### src/rtl/zero_stuff_serializer.sv
// zero_stuff_serializer: MSB-first serializer that inserts a single 0 between
// every pair of adjacent 1 bits of the parallel input word.
// Optional feature macro: STUFF_COUNT_EN adds a saturating 16-bit counter of
// transferred stuffed-zero beats on port stuff_count.
module zero_stuff_serializer #(
    parameter  int WIDTH = 5,
    localparam int IDX_W = $clog2(WIDTH)
) (
    input  logic             clk,
    input  logic             rst,
    input  logic [WIDTH-1:0] in_data,
    input  logic             in_valid,
    output logic             in_ready,
    output logic             out_bit,
    output logic             out_valid,
    output logic             out_last,
    input  logic             out_ready
`ifdef STUFF_COUNT_EN
    ,
    output logic [15:0]      stuff_count
`endif
);

    typedef enum logic [1:0] {
        IDLE  = 2'd0,
        DATA  = 2'd1,
        STUFF = 2'd2
    } state_t;

    state_t           state_q, state_d;
    logic [WIDTH-1:0] sh_q, sh_d;
    logic [IDX_W-1:0] idx_q, idx_d;
    logic             out_bit_q, out_bit_d;
    logic             out_valid_q, out_valid_d;
    logic             out_last_q, out_last_d;
    logic             in_ready_q, in_ready_d;

    logic             xfer;
    logic [IDX_W-1:0] idx_m1;
    logic             cur_bit;
    logic             nxt_bit;

    assign xfer    = out_valid_q && out_ready;
    assign idx_m1  = idx_q - 1'b1;
    assign cur_bit = sh_q[idx_q];
    assign nxt_bit = sh_q[idx_m1];

    // State and registered outputs; every output resets immediately on rst.
    always_ff @(posedge clk or posedge rst) begin
        if (rst) begin
            state_q     <= IDLE;
            sh_q        <= '0;
            idx_q       <= '0;
            out_bit_q   <= 1'b0;
            out_valid_q <= 1'b0;
            out_last_q  <= 1'b0;
            in_ready_q  <= 1'b1;
        end else begin
            state_q     <= state_d;
            sh_q        <= sh_d;
            idx_q       <= idx_d;
            out_bit_q   <= out_bit_d;
            out_valid_q <= out_valid_d;
            out_last_q  <= out_last_d;
            in_ready_q  <= in_ready_d;
        end
    end

    // Next-state logic: the outputs for the following cycle are computed here
    // so that out_bit/out_last/out_valid come straight from flops.
    always_comb begin
        state_d     = state_q;
        sh_d        = sh_q;
        idx_d       = idx_q;
        out_bit_d   = out_bit_q;
        out_valid_d = out_valid_q;
        out_last_d  = out_last_q;
        in_ready_d  = in_ready_q;

        unique case (state_q)
            IDLE: begin
                out_valid_d = 1'b0;
                out_last_d  = 1'b0;
                in_ready_d  = 1'b1;
                if (in_valid) begin
                    sh_d        = in_data;
                    idx_d       = IDX_W'(WIDTH - 1);
                    out_bit_d   = in_data[WIDTH-1];
                    out_valid_d = 1'b1;
                    out_last_d  = 1'b0;
                    in_ready_d  = 1'b0;
                    state_d     = DATA;
                end
            end

            DATA: begin
                if (xfer) begin
                    if (idx_q == '0) begin
                        out_bit_d   = 1'b0;
                        out_valid_d = 1'b0;
                        out_last_d  = 1'b0;
                        in_ready_d  = 1'b1;
                        state_d     = IDLE;
                    end else if (cur_bit && nxt_bit) begin
                        out_bit_d  = 1'b0;
                        out_last_d = 1'b0;
                        state_d    = STUFF;
                    end else begin
                        idx_d      = idx_m1;
                        out_bit_d  = nxt_bit;
                        out_last_d = (idx_m1 == '0);
                    end
                end
            end

            STUFF: begin
                if (xfer) begin
                    idx_d      = idx_m1;
                    out_bit_d  = nxt_bit;
                    out_last_d = (idx_m1 == '0);
                    state_d    = DATA;
                end
            end

            default: begin
                out_bit_d   = 1'b0;
                out_valid_d = 1'b0;
                out_last_d  = 1'b0;
                in_ready_d  = 1'b1;
                state_d     = IDLE;
            end
        endcase
    end

    assign in_ready  = in_ready_q;
    assign out_bit   = out_bit_q;
    assign out_valid = out_valid_q;
    assign out_last  = out_last_q;

`ifdef STUFF_COUNT_EN
    logic [15:0] stuff_count_q, stuff_count_d;

    // Saturating count of stuffed zeros actually handed downstream.
    always_comb begin
        stuff_count_d = stuff_count_q;
        if (xfer && (state_q == STUFF) && (stuff_count_q != '1)) begin
            stuff_count_d = stuff_count_q + 16'd1;
        end
    end

    // Counter register, cleared only by reset.
    always_ff @(posedge clk or posedge rst) begin
        if (rst) begin
            stuff_count_q <= '0;
        end else begin
            stuff_count_q <= stuff_count_d;
        end
    end

    assign stuff_count = stuff_count_q;
`endif

`ifndef SYNTHESIS
    // Input side is open only while idle.
    a_ready_idle: assert property (@(posedge clk) disable iff (rst)
        in_ready_q == (state_q == IDLE));

    // The final beat is always a data beat at bit index zero.
    a_last_data: assert property (@(posedge clk) disable iff (rst)
        out_last_q |-> (state_q == DATA) && (idx_q == '0) && out_valid_q);

    // A stuffed beat is always a valid zero.
    a_stuff_zero: assert property (@(posedge clk) disable iff (rst)
        (state_q == STUFF) |-> out_valid_q && !out_bit_q);

    // Backpressure freezes the presented beat.
    a_hold: assert property (@(posedge clk) disable iff (rst)
        (out_valid_q && !out_ready) |=>
            out_valid_q && $stable(out_bit_q) && $stable(out_last_q));
`endif

endmodule

### config.mk
export PLATFORM = asap7
export DESIGN_NAME = zero_stuff_serializer
export DESIGN_NICKNAME = d
export VERILOG_FILES = /design/src/rtl/zero_stuff_serializer.sv
export SDC_FILE = /design/constraint.sdc
export NUM_CORES = 1
export LEC_CHECK = 0
export BUFFER_PORTS_ARGS = -buffer_cell BUFx2_ASAP7_75t_R
export CORE_ASPECT_RATIO = 1.2
export CORE_MARGIN = 2
export CORE_UTILIZATION = 55
export CORNER = TC
export DETAILED_ROUTE_END_ITERATION = 6
export HOLD_SLACK_MARGIN = 2.0
export PLACE_DENSITY = 0.82
export SLEW_MARGIN = 20
export SYNTH_ARGS = -nofsm -noshare
export SYNTH_HDL_FRONTEND = slang
export SYNTH_SLANG_ARGS = --single-unit
export TNS_END_PERCENT = 30
### constraint.sdc
# times in ps, capacitances in fF
create_clock -name clk -period 632 [get_ports clk]
set_input_delay 126.4 -clock clk [delete_from_list [all_inputs] [get_ports clk]]
set_output_delay 126.4 -clock clk [all_outputs]
set_load 5 [all_outputs]
==> results of run 1 <==
## placed cells by master (no fill, tap or decap)
master / count
OA21x2: 8
NAND2x1: 12
AO21x1: 12
OAI22x1: 2
INVx1: 13
AOI211x1: 1
OR2x2: 2
OR4x1: 1
AO32x1: 1
AND2x2: 7
AND4x1: 2
AND2x4: 1
AOI21x1: 4
TIEHIx1: 14
AND3x1: 6
INVx2: 3
AO32x2: 1
BUFx2: 15
NOR2x1: 3
BUFx8: 1
AO21x2: 1
OA211x2: 3
DFFASRHQNx1: 14
AO221x2: 2
OAI21x1: 3
OR3x1: 3
XOR2x2: 1
AO221x1: 1
## per-stage QoR
step	hold WS [ps]	setup slack [ps]	total power, µW
2_1_floorplan	68.8	343	19.5
3_3_place_gp	71.4	320	20.7
3_5_place_dp	71.5	317	20.7
4_1_cts	70.9	336	38.9
5_1_grt	73.7	328	40.6
6_report	70.5	335	39.0
## flip-flops by register name (all words and copies together) (netlist names)
| register | cells |
|---|---|
| out_bit | 1 |
| out_valid | 1 |
| idx_q | 3 |
| state_q | 2 |
| out_last | 1 |
| sh_q | 5 |
| in_ready | 1 |
## tightest hold or removal path, cell delays in order, from the launching register on
cell and delay, ps:
DFFASRHQNx1 55, INVx1 13, AOI21x1 12, NAND2x1 8
## power breakdown
part	leakage, µW	total [µW]	internal [µW]	switching (µW)
registers	0.00237	17.5	17.5	0
clock network	0.000443	18.9	10.1	8.71
logic	0.0120	2.61	0.843	1.75
total	0.0148	39.0	28.5	10.5
## final cells by class
| type | count | share of cell area |
|---|---|---|
| multi-input cells | 77 | 0.462 |
| repair buffers | 12 | 0.0517 |
| well taps | 40 | 0.0690 |
| flip-flops and latches | 14 | 0.314 |
| tie cells | 14 | 0.0362 |
| inverters | 16 | 0.0440 |
| clock buffers | 4 | 0.0233 |
## metal layers
metal | track usage | vias to the layer above
M1 | - | 420
M5 | 0.0161 | 0
M4 | 0.0159 | 12
M6 | 0 | 0
M2 | 0.0772 | 566
M3 | 0.0895 | 48
M7 | 0 | -
## worst max-delay path by stage
stage                               start                     end  slack (ps)  cells after the start
floorplan                        in_valid  state_q[1]$_DFFE_PP0P_         343                      6
global placement                 in_valid  state_q[1]$_DFFE_PP0P_         320                      7
detailed placement               in_valid  state_q[1]$_DFFE_PP0P_         317                      7
CTS                 out_valid$_DFFE_PP0P_               out_valid         336                      2
global route         idx_q[1]$_DFFE_PP0P_  state_q[0]$_DFFE_PP0P_         328                      6
finish              out_valid$_DFFE_PP0P_               out_valid         335                      2
## synthesized netlist by cell type, drive strengths merged
cell type	n	area (µm²)
AND2	8	0.758
AND3	6	0.525
AND4	2	0.204
AO21	13	1.15
AO221	3	0.467
AO32	2	0.248
AOI21	4	0.467
AOI211	1	0.175
BUF	4	0.452
DFFASRHQN	14	5.31
INV	16	0.744
NAND2	12	1.05
NOR2	3	0.262
OA21	8	0.816
OA211	3	0.350
OAI21	3	0.350
OAI22	2	0.292
OR2	2	0.175
OR3	3	0.262
OR4	1	0.102
TIEHI	1	0.0437
XOR2	1	0.160
## kinds of logic after synthesis
logic type / count (synthesis) / share of synthesized area
and+or+nand+nor: 37 / 0.232
DFF: 14 / 0.370
other: 1 / 0.00305
xor gates and xnor gates: 1 / 0.0112
AOI/OAI and AO/OA: 39 / 0.301
buffers and inverters: 20 / 0.0832
==> impl_results.md, run 1 <==
- Status: completed
- FF-to-FF End: state_q[0]$_DFFE_PP0P_
- # diodes: 0
- # DRC: 0
- Worst-Skew Late Latency: 43 ps
- DR WL M4: 24 µm
- Synth Area per Inst: 0.128 µm²
- CTS tree: built
- Finished Core Util: 0.682
- Num ports: 13
- WP buf/inv: 2
- Sequential cell area: 5.31 µm²
- Critical Path, Cell by Cell: INVx2 > BUFx2
- Core region area: 24.8 µm²
- Type of element launching the critical path: register
- First-pass GRT wire length: 441 µm
- Area added between synthesis and finish: 17.8%
- Via density: 5.91
- DR top layer: M5
- Final hold violations: 0
- Final ANT Viol Nets: 0
- Final wirelength: 267 µm
- Synth warnings: 1
- DR WL M3: 144 µm
- Root Driver: BUFx2
- Die height: 9.60 µm
- Hold path depth: 3
- Max-cap viol count: 0
- R2R setup slack: 337 ps
- Via count: 1046
- Finished Cell Area: 16.9 µm²
- Clock Path Buffers: 2
- Dpl hpwl: 215 µm
- Area occupied by multi-input gates: 7.81 µm²
- DRT Pass-1 Iters: 3
- Die X: 8.66 µm
- Setup crit end kind: output port
- Inst Count DP: 173
- Yosys reg bits: 14
- Post-synthesis sequential area ratio: 0.370
- Cells after Synth: 112
- Synthesized area: 14.4 µm²
- Fmax: 3.37 GHz
- Setup TNS after final layout: 0 ps
- Pwr Density: 2300 nW/µm²
- Die area: 83.1 µm²
- NumNets Final: 147
- Max-slew violation count: 0
- Least-Margin Pin Slew: 122 ps
- Final Cycle Share: 0.469
- Worst hold endpoint: out_bit$_DFFE_PP0P_
- Pin count of the biggest net entering global routing: 15
- Post-layout min period: 297 ps
- Post-CTS setup buffer count: 0
- Initial Util: 0.579
- Worst R2R Path Depth: 6
- Max VDD drop: 1.00 mV
- Port Buffer Count: 12
- Worst-path fanout max: 6
- Final Setup Violations: 0
- CTS clk-pin slew, worst paths: 26 ps
- CTS Sinks: 14
- Num CTS Buffers: 3
- Average routed wire per standard cell: 1.51 µm
- Post-Layout Cell Count: 177
- Row cnt: 20
- Routed M2 length: 89 µm
- RSZ-0062 raised after global routing: false
- GR Overflow Total: 0
- Fill cells: 145
- Relative slew slack: 0.620
- CP delay by family, top: flip-flops
- Yosys cell types: 29
- Worst Path Arrival: 170 ps
- Fraction of layout cells with a size suffix above 1: 0.328
- Initial drt markers: 83
- Hold_sp: out_bit$_DFFE_PP0P_
- Clk_skew: 3.04 ps
- Placed inst area: 16.5 µm²
- Overall Global Routing Usage: 0.0410
- H-tree Lvls: 1
- HP Class: register to register
- Slowest CP cell: DFFASRHQNx1
- Vias in the first global route: 1004
- Worst Path Class, Setup: register to output port
- Worst r2r src: idx_q[1]$_DFFE_PP0P_
- Req. time, crit path: 506 ps
- CP peak stage delay: 71 ps
- Hold_buf cts: 0
- Pleak: 0.0148 µW
- Post-cts resize count: 0
- GP Congestion: 0.504
Note: power is estimated with default switching activity, not from simulation.
==> inputs of run 2 (changes only) <==
CORE_UTILIZATION = 52   (was 55)
clock period = 271 ps   (was 632 ps; I/O delays follow)
==> impl_results.md, run 2 (same netlist as run 1, synthesis figures left out) <==
- Area occupied by multi-input gates: 7.81 µm² (unchanged)
- Fraction of layout cells with a size suffix above 1: 0.383 (+0.0541)
- Final Cycle Share: 0.969
- Post-cts resize count: 0 (unchanged)
- Clock Path Buffers: 2 (unchanged)
- M2 Usage GRT: 0.0818 (+0.00462)
- Placed inst area: 17.5 µm² (+5.8%)
- Setup TNS after final layout: 0 ps (unchanged)
- R2R setup slack: 8 ps (-329 ps)
- DRT Pass-1 Iters: 2 (-1)
- GR Overflow Total: 0 (unchanged)
- Critical Path Sink: state_q[0]$_DFFE_PP0P_
- Final wirelength: 282 µm (+5.6%)
- NumNets Final: 159 (+8.2%)
- Max VDD drop: 2.23 mV (+120%)
- Overall Global Routing Usage: 0.0407 (-0.000295)
- Setup crit end kind: register
- Vias in the first global route: 1056 (+5.2%)
- Pin count of the biggest net entering global routing: 15 (unchanged)
- Core region area: 25.4 µm² (+2.4%)
- Port Buffer Count: 12 (unchanged)
- Final Setup Violations: 0 (unchanged)
- Least-Margin Pin Slew: 58.8 ps (-62.7 ps)
- Status: completed
- CP Depth: 6 (+4)
- Max-slew violation count: 0 (unchanged)
- Inst Count DP: 184 (+6.4%)
- CTS Sinks: 14 (unchanged)
- GR Layer Usage M4: 0.0167 (+0.000740)
- Area added between synthesis and finish: 25.5%
- Sequential cell area: 5.31 µm² (unchanged)
- Die area: 85.8 µm² (+3.2%)
- Req. time, crit path: 298 ps (-208 ps)
- # diodes: 0 (unchanged)
- DR WL M3: 153 µm (+6.3%)
- Max reg flops: 5 (unchanged)
- Fill cells: 127 (-12%)
- WP buf/inv: 1 (-1)
- RSZ-0062 raised after global routing: false
- Worst-Skew Late Latency: 43 ps (about the same)
- Fmax: 3.81 GHz
- Worst Path Class, Setup: register to register
- Final ANT Viol Nets: 0 (unchanged)
- GP Congestion: 0.494 (-2.0%)
- CTS clk-pin slew, worst paths: 27 ps (about the same)
- Finished Cell Area: 18.0 µm² (+6.6%)
- Num ports: 13 (unchanged)
- Initial Util: 0.566 (-0.0133)
- Pwr Density: 5060 nW/µm² (+120%)
- Finished Core Util: 0.710 (+0.0280)
- CP delay by family, top: compound AO/OA/AOI/OAI gates
- First-pass GRT wire length: 466 µm (+5.7%)
- GRT M3 Usage: 0.0867 (-0.00277)
- Slowest CP cell: DFFASRHQNx1
- Max-cap viol count: 0 (unchanged)
- Via count: 1152 (+10%)
- Row cnt: 20 (unchanged)
- # DRC: 0 (unchanged)
- Biggest regs: sh_q x5, idx_q x3, state_q x2
- CP peak stage delay: 81 ps (+10 ps)
- Num CTS Buffers: 3 (unchanged)
- Root Driver: BUFx2
- Dpl hpwl: 234 µm (+9.2%)
- HP Class: input pin to asynchronous set/reset pin
- Pleak: 0.0174 µW (+17%)
- Commonest non-fill, non-tap cell in the layout: BUFx2
- Post-layout min period: 263 ps
- Initial drt markers: 38 (-54%)
- Worst r2r src: idx_q[0]$_DFFE_PP0P_
- Clk_skew: 3.36 ps (+0.314 ps)
- Final hold violations: 0 (unchanged)
- CTS tree: built
- FF-to-FF End: state_q[0]$_DFFE_PP0P_
- Die height: 9.76 µm (+1.7%)
- Busiest layer in global routing: M3
- Relative slew slack: 0.816 (+0.196)
- Average routed wire per standard cell: 1.49 µm (-1.1%)
- Post-Layout Cell Count: 189 (+6.8%)
- CP Launch Point: idx_q[0]$_DFFE_PP0P_
- Type of element launching the critical path: register
- Top reg by flops: sh_q
- DR WL M4: 28 µm (+17%)
- H-tree Lvls: 1 (unchanged)
- Critical Path, Cell by Cell: INVx2 > AND2x2 > AO32x2 > AO21x1 > NAND2x1 > AO221x2
- Worst Path Arrival: 290 ps (+120 ps)
- Worst R2R Path Depth: 6 (unchanged)
- Routed M2 length: 90 µm (+1.1%)
- Via density: 6.10 (+3.1%)
- Most frequent cells in the layout: BUFx2, DFFASRHQNx1, TIEHIx1
- Die X: 8.80 µm (+1.5%)
- Worst-path fanout max: 6 (unchanged)
[run 2: worst min-delay path by stage]
stage | endpoint | slack, ps | depth (start not counted)
2_1_floorplan | idx_q[0]$_DFFE_PP0P_ | 62 | 1
4_1_cts | out_valid$_DFFE_PP0P_ | 28 | 3
3_3_place_gp | out_bit$_DFFE_PP0P_ | 71 | 3
3_5_place_dp | out_bit$_DFFE_PP0P_ | 72 | 3
5_1_grt | out_valid$_DFFE_PP0P_ | 26 | 3
6_report | out_valid$_DFFE_PP0P_ | 27 | 3
[run 2: stage by stage]
step                power [µW]  hold WS, ps  worst slack, ps
floorplan                 45.5         62.4             19.0
global placement          48.5         70.5             7.77
detailed placement        48.6         71.6             3.76
CTS                       91.2         27.7             2.40
global route              93.7         26.3             2.01
finish                    91.3         26.5             8.30
[run 2: power breakdown]
| part | internal (µW) | total (µW) | switching [µW] |
|---|---|---|---|
| Combinational | 2.26 | 6.48 | 4.21 |
| Clock | 23.7 | 44.0 | 20.3 |
| Sequential | 40.8 | 40.8 | 0 |
| Total | 66.7 | 91.3 | 24.5 |
[run 2: what timing repair did]
item                       CTS  global route
setup buffers                0             1
hold buffers                 0             0
hold endpoints to repair     0             0
setup endpoints to repair    0             2
[run 2: area by class of cell]
type | instances | share of cell area
tap | 40 | 0.0647
inverter | 16 | 0.0413
timing repair buffer | 24 | 0.110
sequential | 14 | 0.294
tie | 14 | 0.0340
clock buffer | 4 | 0.0218
multi-input combinational | 77 | 0.434
[run 2: metal layers]
layer,share of wire,up-vias
M7,0,-
M6,0,0
M5,0.028,0
M4,0.099,14
M3,0.54,72
M2,0.32,622
M1,-,444
[run 2: worst reg2reg max path, stage delays in order, from the launching register on]
cell         delay (ps)
DFFASRHQNx1          81
INVx2                17
AND2x2               28
AO32x2               41
AO21x1               25
NAND2x1              18
AO221x2              37
==> inputs of run 3 (changes only) <==
CORE_UTILIZATION = 55   (was 52)
SKIP_CTS_REPAIR_TIMING = 1   (was unset)
clock period = 255 ps   (was 271 ps; I/O delays follow)
==> impl_results.md, run 3 (same netlist as run 1, synthesis figures left out) <==
- NumNets Final: 166 (+4.4%)
- Average routed wire per standard cell: 1.56 µm (+4.3%)
- Type of element launching the critical path: register
- Vias in the first global route: 1148 (+8.7%)
- Clock Power Share: 0.486 (+0.004)
- Pwr Density: 5250 nW/µm² (+3.6%)
- Dpl hpwl: 246 µm (+5.2%)
- Die X: 8.66 µm (-1.5%)
- Final hold violations: 0 (unchanged)
- R2R setup slack: -11 ps (-20 ps)
- Die height: 9.60 µm (-1.6%)
- Commonest non-fill, non-tap cell in the layout: BUFx3
- First-pass GRT wire length: 521 µm (+12%)
- Worst Path Arrival: 309 ps (+19 ps)
- Via count: 1177 (+2.2%)
- Combinational Power Share: 0.074 (+0.003)
- Total Power: 98.4 µW (+7.8%)
- Final wirelength: 305 µm (+8.2%)
- RSZ-0062 raised after global routing: true
- DRT Pass-1 Iters: 2 (unchanged)
- Area added between synthesis and finish: 30.7%
- Worst-path fanout max: 6 (unchanged)
- Setup crit end kind: register
- Worst-Skew Late Latency: 44 ps (about the same)
- Final Cycle Share: 1.04 (+0.0746)
- Clock Path Buffers: 2 (unchanged)
- Pin count of the biggest net entering global routing: 15 (unchanged)
- Clk_skew: 2.85 ps (-0.509 ps)
- Max-slew violation count: 0 (unchanged)
- Final Setup Violations: 6 (+6)
- H-tree Lvls: 1 (unchanged)
- GP Congestion: 0.524 (+6.0%)
- Worst r2r src: idx_q[1]$_DFFE_PP0P_
- Worst R2R Path Depth: 7 (+1)
- Initial Util: 0.579 (+0.0133)
- Pleak: 0.0190 µW (+9.6%)
- Least-Margin Pin Slew: 60.3 ps (+1.45 ps)
- Failing checks: setup timing
- Core region area: 24.8 µm² (-2.3%)
- Biggest regs: sh_q x5, idx_q x3, state_q x2
- Root Driver: BUFx2
- HP Class: input pin to asynchronous set/reset pin
- Overall Global Routing Usage: 0.0482 (+0.00749)
- Max reg flops: 5 (unchanged)
- # diodes: 0 (unchanged)
- Top reg by flops: sh_q
- Max VDD drop: 3.28 mV (+47%)
- Num CTS Buffers: 3 (unchanged)
- Net Sw Power: 27.2 µW (+11%)
- Relative slew slack: 0.812 (-0.00454)
- Die area: 83.1 µm² (-3.1%)
- Fmax: 3.76 GHz (-1.3%)
- Req. time, crit path: 298 ps (about the same)
- Worst setup margin: -11.2 ps (-19.5 ps)
- Status: finished, violations left
- Row cnt: 20 (unchanged)
- Final ANT Viol Nets: 0 (unchanged)
- CTS Sinks: 14 (unchanged)
- Initial drt markers: 33 (-13%)
- Fraction of layout cells with a size suffix above 1: 0.423 (+0.0405)
- Via density: 6.01 (-1.5%)
- Num ports: 13 (unchanged)
- Finished Core Util: 0.757 (+0.0467)
- Sw Share: 0.277 (+0.00784)
- Max-cap viol count: 0 (unchanged)
- Seq pwr share: 0.440 (-0.007)
- Worst Path Class, Setup: register to register
- CTS tree: built
- CTS clk-pin slew, worst paths: 27 ps (about the same)
- Post-layout min period: 266 ps (+3.51 ps)
- GR Overflow Total: 0 (unchanged)
- Port Buffer Count: 12 (unchanged)
- # DRC: 0 (unchanged)
- CP Launch Point: idx_q[1]$_DFFE_PP0P_
- Hold WS: 23.5 ps (-3.09 ps)
- Int Pwr: 71.2 µW (+6.7%)
- Most frequent cells in the layout: BUFx3, BUFx2, DFFASRHQNx1, TIEHIx1, INVx1
[run 3: area by class of cell]
| cell class | count | area, µm² |
|---|---|---|
| repair buffers | 31 | 2.65 |
| flip-flops and latches | 14 | 5.31 |
| well taps | 40 | 1.17 |
| inverters | 16 | 0.744 |
| multi-input cells | 77 | 7.89 |
| fillers | 129 | 6.02 |
| clock buffers | 4 | 0.394 |
| tie cells | 14 | 0.612 |
[run 3: path summary, 6_finish.rpt]
| path | endpoint |
|---|---|
| min in group clk | sh_q[1]$_DFFE_PP0P_ |
| max in group asynchronous | in_ready$_DFFE_PP1P_ |
| hold / removal | sh_q[2]$_DFFE_PP0P_ |
| hold reg to reg | out_bit$_DFFE_PP0P_ |
| setup / recovery | idx_q[1]$_DFFE_PP0P_ |
| setup reg to reg | idx_q[1]$_DFFE_PP0P_ |
[run 3: stage by stage]
stage | instance area (µm²) | cells | setup slack (ps) | TNS, ps
after floorplan | 14.9 | 125 | 2.99 | 0
after global placement | 18.3 | 192 | -1.84 | -2.87
after detailed placement | 18.3 | 192 | -5.65 | -14.4
after CTS | 18.7 | 196 | -8.79 | -20.3
after global routing | 18.8 | 196 | -16.6 | -60.7
final | 18.8 | 196 | -11.2 | -29.9
[run 3: power by group through the flow]
stage,combinational [µW],clock (µW),sequential [µW]
floorplan,3.52,0,44.8
global placement,7.06,0,44.8
detailed placement,7.15,0,44.8
CTS,7.15,47.5,43.3
global route,7.76,51.2,43.3
finish,7.26,47.8,43.3
[run 3: routing by layer]
layer | track usage | part of all wire | up-vias | wire, µm
M7 | 0 | 0 | - | 0
M6 | 0 | 0 | 0 | 0
M5 | 0.0166 | 0.033 | 0 | 10
M4 | 0.0154 | 0.089 | 14 | 27
M3 | 0.111 | 0.55 | 63 | 168
M2 | 0.0891 | 0.32 | 642 | 98
M1 | - | - | 458 | -
[run 3: worst max-delay path: stages (launching register included)]
cell and delay [ps]:
DFFASRHQNx1 81, BUFx6f 31, NAND2x2 8, OA211x2 36, AO21x2 34, AOI21x1 21, OAI21x1 15, AO221x2 38
